--- config.mk ---
export PLATFORM = asap7
export DESIGN_NAME = pipe_hazard_ctrl_flat
export DESIGN_NICKNAME = d
export VERILOG_FILES = /design/src/rtl/pipe_hazard_ctrl_if.sv /design/src/rtl/pipe_hazard_ctrl.sv /design/src/flat_wrapper.sv
export SDC_FILE = /design/constraint.sdc
export NUM_CORES = 1
export LEC_CHECK = 0
export BUFFER_PORTS_ARGS = -buffer_cell BUFx2_ASAP7_75t_R
export CAP_MARGIN = 20
export CORE_MARGIN = 1.2
export CORE_UTILIZATION = 34
export CORNER = WC
export CTS_CLUSTER_SIZE = 24
export DETAILED_ROUTE_END_ITERATION = 7
export GPL_TIMING_DRIVEN = 1
export PLACE_DENSITY = 0.83
export SLEW_MARGIN = 20
export SYNTH_ARGS = -nofsm -noshare
export SYNTH_HDL_FRONTEND = slang
export SYNTH_SLANG_ARGS = --single-unit
--- constraint.sdc ---
# times in ps, capacitances in fF
create_clock -name clk -period 670 [get_ports clk]
set_input_delay 201 -clock clk [delete_from_list [all_inputs] [get_ports clk]]
set_output_delay 201 -clock clk [all_outputs]
set_load 1 [all_outputs]
--- src/rtl/pipe_hazard_ctrl_if.sv ---
// Split I-cache / D-cache request-response handshake seen by the pipeline controller.
// master drives requests and responses; slave (the controller) returns the gated enables.
interface pipe_hazard_ctrl_if;
  logic imem_req;
  logic imem_resp;
  logic imem_read_en;
  logic dmem_req;
  logic dmem_resp;
  logic dmem_en;

  modport master (
    output imem_req, imem_resp, dmem_req, dmem_resp,
    input  imem_read_en, dmem_en
  );

  modport slave (
    input  imem_req, imem_resp, dmem_req, dmem_resp,
    output imem_read_en, dmem_en
  );
endinterface

--- src/rtl/pipe_hazard_ctrl.sv ---
// Pipeline load/flush/PC control for the RV32I core: cache stalls, EX redirects, load-use bubbles.
// Optional perf counters are built when PIPE_HAZARD_CTRL_PERF_EN is defined; otherwise they read 0.
module pipe_hazard_ctrl #(
  parameter int unsigned NUM_REGS     = 4,
  parameter int unsigned BRANCH_STAGE = 2,
  parameter int unsigned REG_IDX_W    = 5,
  parameter int unsigned CNT_W        = 32
) (
  input  logic                 clk,
  input  logic                 reset,
  pipe_hazard_ctrl_if.slave    mem,
  input  logic                 branch_taken,
  input  logic                 ex_is_load,
  input  logic [REG_IDX_W-1:0] ex_rd,
  input  logic [REG_IDX_W-1:0] id_rs1,
  input  logic [REG_IDX_W-1:0] id_rs2,
  input  logic                 id_use_rs1,
  input  logic                 id_use_rs2,
  output logic                 pc_load,
  output logic [NUM_REGS-1:0]  stage_load,
  output logic [NUM_REGS-1:0]  stage_flush,
  output logic [CNT_W-1:0]     stall_cycles,
  output logic [CNT_W-1:0]     bubble_cnt,
  output logic [CNT_W-1:0]     flush_cnt
);

  localparam logic [NUM_REGS-1:0] BRANCH_MASK = NUM_REGS'((64'd1 << BRANCH_STAGE) - 64'd1);

  if (BRANCH_STAGE < 1 || BRANCH_STAGE >= NUM_REGS) begin : g_bad_branch_stage
    $error("pipe_hazard_ctrl: BRANCH_STAGE must be in 1..NUM_REGS-1");
  end

  logic i_done;
  logic d_done;
  logic hazard;
  logic mem_stall;

  // Load-use: the instruction in IF/ID reads the register a load in ID/EX is about to write.
  always_comb begin
    hazard = ex_is_load && (ex_rd != '0) &&
             ((id_use_rs1 && (id_rs1 == ex_rd)) || (id_use_rs2 && (id_rs2 == ex_rd)));
    mem_stall = (mem.imem_req && !mem.imem_resp && !i_done) ||
                (mem.dmem_req && !mem.dmem_resp && !d_done);
  end

  // A cache that already answered during this stall is masked from further requests.
  always_comb begin
    mem.imem_read_en = 1'b0;
    mem.dmem_en      = 1'b0;
    pc_load          = 1'b0;
    stage_load       = '0;
    stage_flush      = '0;
    if (reset) begin
      stage_load  = '1;
      stage_flush = '1;
    end else begin
      mem.imem_read_en = mem.imem_req && !i_done;
      mem.dmem_en      = mem.dmem_req && !d_done;
      if (mem_stall) begin
        pc_load = 1'b0;
      end else if (branch_taken) begin
        pc_load     = 1'b1;
        stage_load  = '1;
        stage_flush = BRANCH_MASK;
      end else if (hazard) begin
        stage_load     = '1;
        stage_load[0]  = 1'b0;
        stage_flush[1] = 1'b1;
      end else begin
        pc_load    = 1'b1;
        stage_load = '1;
      end
    end
  end

  // Response flags accumulate while frozen and drop as soon as the pipe advances.
  always_ff @(posedge clk) begin
    if (reset) begin
      i_done <= 1'b0;
      d_done <= 1'b0;
    end else if (mem_stall) begin
      i_done <= i_done || (mem.imem_req && mem.imem_resp);
      d_done <= d_done || (mem.dmem_req && mem.dmem_resp);
    end else begin
      i_done <= 1'b0;
      d_done <= 1'b0;
    end
  end

`ifdef PIPE_HAZARD_CTRL_PERF_EN
  // Saturating event counters; a redirect or bubble counts only on the cycle it is applied.
  always_ff @(posedge clk) begin
    if (reset) begin
      stall_cycles <= '0;
      bubble_cnt   <= '0;
      flush_cnt    <= '0;
    end else begin
      if (mem_stall && (stall_cycles != '1)) begin
        stall_cycles <= stall_cycles + CNT_W'(1);
      end
      if (!mem_stall && !branch_taken && hazard && (bubble_cnt != '1)) begin
        bubble_cnt <= bubble_cnt + CNT_W'(1);
      end
      if (!mem_stall && branch_taken && (flush_cnt != '1)) begin
        flush_cnt <= flush_cnt + CNT_W'(1);
      end
    end
  end
`else
  always_comb begin
    stall_cycles = '0;
    bubble_cnt   = '0;
    flush_cnt    = '0;
  end
`endif

endmodule

--- src/flat_wrapper.sv ---
// flat-port wrapper written by rule: the top's interface ports become plain ports
module pipe_hazard_ctrl_flat 
#(
  parameter int unsigned NUM_REGS     = 4,
  parameter int unsigned BRANCH_STAGE = 2,
  parameter int unsigned REG_IDX_W    = 5,
  parameter int unsigned CNT_W        = 32
)
  (clk, reset, branch_taken, ex_is_load, ex_rd, id_rs1, id_rs2, id_use_rs1, id_use_rs2, pc_load, stage_load, stage_flush, stall_cycles, bubble_cnt, flush_cnt, mem_imem_req, mem_imem_resp, mem_dmem_req, mem_dmem_resp, mem_imem_read_en, mem_dmem_en);
  pipe_hazard_ctrl_if mem_i ();
  input  logic clk;
  input  logic reset;
  input  logic branch_taken;
  input  logic ex_is_load;
  input  logic [REG_IDX_W-1:0] ex_rd;
  input  logic [REG_IDX_W-1:0] id_rs1;
  input  logic [REG_IDX_W-1:0] id_rs2;
  input  logic id_use_rs1;
  input  logic id_use_rs2;
  output logic pc_load;
  output logic [NUM_REGS-1:0] stage_load;
  output logic [NUM_REGS-1:0] stage_flush;
  output logic [CNT_W-1:0] stall_cycles;
  output logic [CNT_W-1:0] bubble_cnt;
  output logic [CNT_W-1:0] flush_cnt;
  input wire logic [$bits(mem_i.imem_req)-1:0] mem_imem_req;
  input wire logic [$bits(mem_i.imem_resp)-1:0] mem_imem_resp;
  input wire logic [$bits(mem_i.dmem_req)-1:0] mem_dmem_req;
  input wire logic [$bits(mem_i.dmem_resp)-1:0] mem_dmem_resp;
  output wire logic [$bits(mem_i.imem_read_en)-1:0] mem_imem_read_en;
  output wire logic [$bits(mem_i.dmem_en)-1:0] mem_dmem_en;
  assign mem_i.imem_req = mem_imem_req;
  assign mem_i.imem_resp = mem_imem_resp;
  assign mem_i.dmem_req = mem_dmem_req;
  assign mem_i.dmem_resp = mem_dmem_resp;
  assign mem_imem_read_en = mem_i.imem_read_en;
  assign mem_dmem_en = mem_i.dmem_en;
  pipe_hazard_ctrl #(.NUM_REGS(NUM_REGS), .BRANCH_STAGE(BRANCH_STAGE), .REG_IDX_W(REG_IDX_W), .CNT_W(CNT_W)) u_core (.clk(clk), .reset(reset), .mem(mem_i), .branch_taken(branch_taken), .ex_is_load(ex_is_load), .ex_rd(ex_rd), .id_rs1(id_rs1), .id_rs2(id_rs2), .id_use_rs1(id_use_rs1), .id_use_rs2(id_use_rs2), .pc_load(pc_load), .stage_load(stage_load), .stage_flush(stage_flush), .stall_cycles(stall_cycles), .bubble_cnt(bubble_cnt), .flush_cnt(flush_cnt));
endmodule
==> impl_metrics.py, run 1 <==
metrics = {
    "grt": {
        "overflow": 0,
        "use_m4_pct": 6.80,
        "grt.busiest_layer": "M3",
        "m2_usage_pct": 5.87,
        "use_m3_pct": 7.25,
        "grt_pass1_vias": 945,
        "grt_max_degree": 7,
        "grt_pass1_wl_um": 408,
        "grt_usage_pct": 4.84,
    },
    "finish": {
        "final_nets": 204,
        "areaGrowthSynthToFinish_pct": 5.75,
        "layout_common_cells": "TIELOx1 (96), BUFx2 (38), XNOR2x2 (10)",
        "seqCellArea_um2": 0.583,
        "num_antenna_cells": 0,
        "utilization_pct": 38.6,
        "fillers": 191,
        "layoutNonFillerInstCount": 219,
        "multi_input_area_um2": 4.02,
        "layout_commonest_cell": "TIELOx1",
        "drive_above_1_share_pct": 31.6,
    },
    "cts": {
        "cts.sinks": 2,
        "cts_tree": "done",
        "hold_buffers": 0,
        "path_clk_slew_ps": 11,
        "clockRootBuffer": "BUFx2",
        "post-cts-setup-buffers": 0,
        "clock_latency_ps": 48,
        "cts_resized": 0,
        "ctsLongestPathBuffers": 2,
        "h-tree-depth": 1,
        "cts_buffers": 3,
    },
    "logic_synthesis": {
        "post_synth_and_or_nand_nor_area_fraction_pct": 10.3,
        "syn_area_per_cell_um2": 0.0856,
        "yosysSeqAreaShare_pct": 4.70,
        "synth_comb_area_leader": "buffers and inverters",
        "synth.distinct_cells": 22,
        "synthAdderAreaFrac_pct": 0,
        "synth-compound-area-share_pct": 9.17,
        "synth_xor_area_share_pct": 12.9,
        "synth_area_um2": 12.4,
        "syn_inst": 145,
        "ys_warn_count": 1,
        "ys_seq_elements": 2,
    },
    "timing": {
        "finalSetupViolations": 0,
        "slew_violations": 0,
        "tns_ps": 0,
        "hold_viol_final": 0,
        "rsz0062_at_grt": "no",
        "finalCritPeriodShare_pct": 95.4,
        "max_freq_ghz": 1.56,
        "skew_ps": 1.74,
        "worstMarginPinSlew_ps": 47.0,
        "slew_headroom_pct": 85.3,
        "finalCriticalPeriod_ps": 639,
    },
    "run": {
        "maxCapViolations": 0,
    },
    "hold_path": {
        "hold_class": "register to register",
    },
    "floorplan": {
        "start_util_pct": 36.5,
        "core_area_um2": 34.0,
        "rows": 21,
        "die_area_um2": 71.2,
        "die_w_um": 8.44,
        "pin_count": 132,
        "die_h_um": 8.44,
    },
    "pwr": {
        "netSwitchingFraction_pct": 40.8,
        "seq_power_share_pct": 15.0,
        "p_sw_mw": 0.00827,
        "pwr-share-clk_pct": 24.8,
        "leakage_nw": 88.4,
        "internal_power_mw": 0.0119,
        "ir_drop_v": 0.000322,
        "cellPowerDensity_nw_per_um2": 1540,
        "p_comb_share_pct": 60.2,
    },
    "critical_path": {
        "critPathRequiredTime_ps": 469,
        "cp_max_fo": 3,
        "crit_arrival_ps": 438,
        "critPathLaunchType": "input pin",
        "path_class": "input pin to output pin",
        "cp-end-kind": "output pin",
    },
    "placed_design": {
        "dp_hpwl_um": 296,
        "portBuffers": 35,
        "dp_cells": 216,
        "place_congestion": 0.506,
    },
    "drt": {
        "ant_nets": 0,
        "viasPerCell": 4.16,
        "routedWlPerCell_um": 1.40,
        "routed_wl_um": 307,
        "vias": 910,
        "first_pass_iters": 1,
        "drt_iter0_markers": 0,
        "drc": 0,
    },
    "status": {
        "outcome": "completed",
    },
}
## logic make-up (layout without fill, tap and decap cells)
| group | count (synthesis) | count (layout) |
|---|---|---|
| AOI/OAI and AO/OA | 10 | 10 |
| xor gates and xnor gates | 10 | 10 |
| other | 1 | 96 |
| buffers and inverters | 108 | 45 |
| DFF | 2 | 2 |
| and+or+nand+nor | 14 | 14 |
## state kept, by name (all words and copies together), names as in the netlist
name           count
u_core.i_done      1
u_core.d_done      1
## per-stage QoR
step	total power [mW]	area (um^2)	hold slack [ps]	setup slack [ps]
after floorplan	0.0188	16.6	123	72.8
after global placement	0.0147	12.9	129	32.0
after detailed placement	0.0148	12.9	129	29.7
after CTS	0.0199	13.1	130	29.7
after global routing	0.0218	13.1	135	20.4
final	0.0203	13.1	129	30.5
## power by group through the flow
| stage | registers, mW | clock network, mW | logic [mW] |
|---|---|---|---|
| 2_1_floorplan | 0.00308 | 0 | 0.0157 |
| 3_3_place_gp | 0.00309 | 0 | 0.0116 |
| 3_5_place_dp | 0.00309 | 0 | 0.0117 |
| 4_1_cts | 0.00304 | 0.00519 | 0.0117 |
| 5_1_grt | 0.00305 | 0.00556 | 0.0132 |
| 6_report | 0.00304 | 0.00503 | 0.0122 |
## synthesized netlist by cell type, drive strengths merged
library cell  number  area share (%)
BUF              101              60
XNOR2             10              13
INV                7             2.6
AND3               4             2.8
AO21               4             2.8
AND2               2             1.4
AND4               2             1.6
DFFHQN             2             4.7
NAND2              2             1.4
AO22               1             1.1
AO33               1             1.2
AOI22              1             1.2
NOR2               1            0.71
OA211              1            0.94
OA21               1            0.82
OA33               1             1.2
OR2                1            0.71
OR3                1            0.71
OR5                1            0.94
TIELO              1            0.35
## path summary, 6_finish.rpt
kind	from	end	slack, ps	cells after the start
setup / recovery	ex_rd[4]	pc_load	31	6
hold / removal	u_core.d_done	u_core.d_done	129	3
setup reg to reg	u_core.i_done	u_core.d_done	459	2
hold reg to reg	u_core.d_done	u_core.d_done	129	3
## layout make-up
type	instances	share of cell area, %
clock buffer	3	1.67
timing repair buffer	35	19.4
multi-input combinational	34	30.7
tie	96	32.0
inverter	7	2.44
tap	42	9.33
sequential	2	4.44
## worst max-delay path, stage by stage
cell and delay, ps:
BUFx2 29, OR5x1 78, NAND2x1 31, OR2x2 34, OA211x2 36, BUFx2 29
## routing by layer
metal  share of wire [%]  up-vias  wire [um]
M1                     -      325          -
M2                    22      355         67
M3                    32      160         97
M4                    28       70         87
M5                    18        0         55
M6                     0        0          0
M7                     0        -          0
Power figures use the tool's default switching activity.
==> run 2: changes to the inputs <==
PLACE_DENSITY = unset   (was 0.83)
PLACE_DENSITY_LB_ADDON = 0.15   (was unset)
SETUP_SLACK_MARGIN = 30.0   (was unset)
==> impl_metrics.py, run 2 (synthesis results as in run 1) <==
metrics = {
    "finish": {
        "layout_common_cells": "TIELOx1 (96), BUFx2 (33), XNOR2x2 (10)",
        "utilization_pct": 39.3,
        "layoutNonFillerInstCount": 219,
        "layout_commonest_cell": "TIELOx1",
        "num_antenna_cells": 0,
        "largestRegisters": "u_core.d_done x1, u_core.i_done x1",
        "areaGrowthSynthToFinish_pct": 7.52,
        "drive_above_1_share_pct": 31.6,
        "final_nets": 204,
    },
    "timing": {
        "slew_headroom_pct": 85.3,
        "hold_viol_final": 0,
        "rsz0062_at_grt": "no",
        "tns_ps": 0,
        "slew_violations": 0,
        "skew_ps": 1.54,
        "finalCriticalPeriod_ps": 632,
        "worstMarginPinSlew_ps": 46.9,
        "finalCritPeriodShare_pct": 94.3,
        "max_freq_ghz": 1.58,
        "finalSetupViolations": 0,
        "holdWs_ps": 131,
    },
    "pwr": {
        "ir_drop_v": 0.000363,
        "cellPowerDensity_nw_per_um2": 1530,
        "leakage_nw": 94.2,
    },
    "floorplan": {
        "rows": 21,
        "pin_count": 132,
        "die_area_um2": 71.2,
        "die_h_um": 8.44,
        "die_w_um": 8.44,
        "core_area_um2": 34.0,
        "start_util_pct": 36.5,
    },
    "drt": {
        "ant_nets": 0,
        "first_pass_iters": 2,
        "routedWlPerCell_um": 1.41,
        "drc": 0,
        "vias": 890,
        "viasPerCell": 4.06,
        "routed_wl_um": 309,
        "drt_iter0_markers": 11,
    },
    "hold_path": {
        "hold_class": "register to register",
    },
    "critical_path": {
        "path_cells": "BUFx2, XNOR2x2, AND4x1, AOI22x1, OA211x2, BUFx3",
        "critPathRequiredTime_ps": 469,
        "cp-end-kind": "output pin",
        "cpLargestDelayFamily": "compound AO/OA/AOI/OAI gates",
        "crit_buf_inv": 2,
        "slowest_delay_ps": 52,
        "crit_arrival_ps": 431,
        "critPathSlowestCell": "AND4x1",
        "cp_max_fo": 3,
        "critPathLaunchType": "input pin",
        "path_class": "input pin to output pin",
    },
    "grt": {
        "grt_pass1_wl_um": 410,
        "grt_usage_pct": 4.79,
        "overflow": 0,
        "grt_pass1_vias": 988,
        "grt_max_degree": 7,
    },
    "cts": {
        "cts_tree": "done",
        "cts.sinks": 2,
        "clock_latency_ps": 47,
        "hold_buffers": 0,
        "cts_buffers": 3,
        "ctsLongestPathBuffers": 2,
        "path_clk_slew_ps": 10,
        "clockRootBuffer": "BUFx2",
        "h-tree-depth": 1,
    },
    "placed_design": {
        "place_congestion": 0.509,
        "portBuffers": 35,
        "dp_hpwl_um": 298,
        "dp_cells": 216,
    },
    "status": {
        "outcome": "completed",
    },
    "run": {
        "maxCapViolations": 0,
    },
}
[run 2: where the power goes]
part	internal, mW	leakage [nW]	total, mW	switching, mW
clock	0.00348	2.83	0.00490	0.00142
combinational	0.00577	86.2	0.0124	0.00659
sequential	0.00296	5.21	0.00304	0.0000732
[run 2: tightest hold or removal path: stages (launching register included)]
cell and delay, ps:
DFFHQNx1 77, INVx1 19, AO21x1 28, AND3x1 24
[run 2: area by class of cell]
type | count | area (um^2)
clock buffer | 3 | 0.219
fill | 206 | 20.6
inverter | 7 | 0.321
multi-input combinational | 34 | 4.02
sequential | 2 | 0.583
tap | 42 | 1.22
tie | 96 | 4.20
timing repair buffer | 35 | 2.77
[run 2: per-stage QoR]
step | worst slack, ps | instance area, um^2 | power [mW]
after detailed placement | 30.8 | 12.9 | 0.0148
after floorplan | 72.8 | 16.6 | 0.0188
after CTS | 30.8 | 13.1 | 0.0198
after global placement | 31.6 | 12.9 | 0.0148
final | 38.4 | 13.3 | 0.0204
after global routing | 30.0 | 13.3 | 0.0218
[run 2: routing by layer]
metal	GRT usage, %	vias up	routed length (um)
M1	-	325	-
M2	5.56	349	70
M3	8.26	142	103
M4	5.90	74	72
M5	4.79	0	62
M6	0	0	0
M7	0	-	0
[run 2: worst paths after layout]
| path | start | end | slack [ps] | cells past startpoint |
|---|---|---|---|---|
| max | ex_rd[4] | pc_load | 38 | 6 |
| min | u_core.i_done | u_core.i_done | 131 | 3 |
| max reg2reg | u_core.i_done | u_core.d_done | 460 | 2 |
| min reg2reg | u_core.i_done | u_core.i_done | 131 | 3 |
[run 2: what timing repair did]
item / in CTS / in global routing
endpoints found under the setup margin: 0 / 1
setup buffers: 0 / 0
resized for setup: 0 / 10
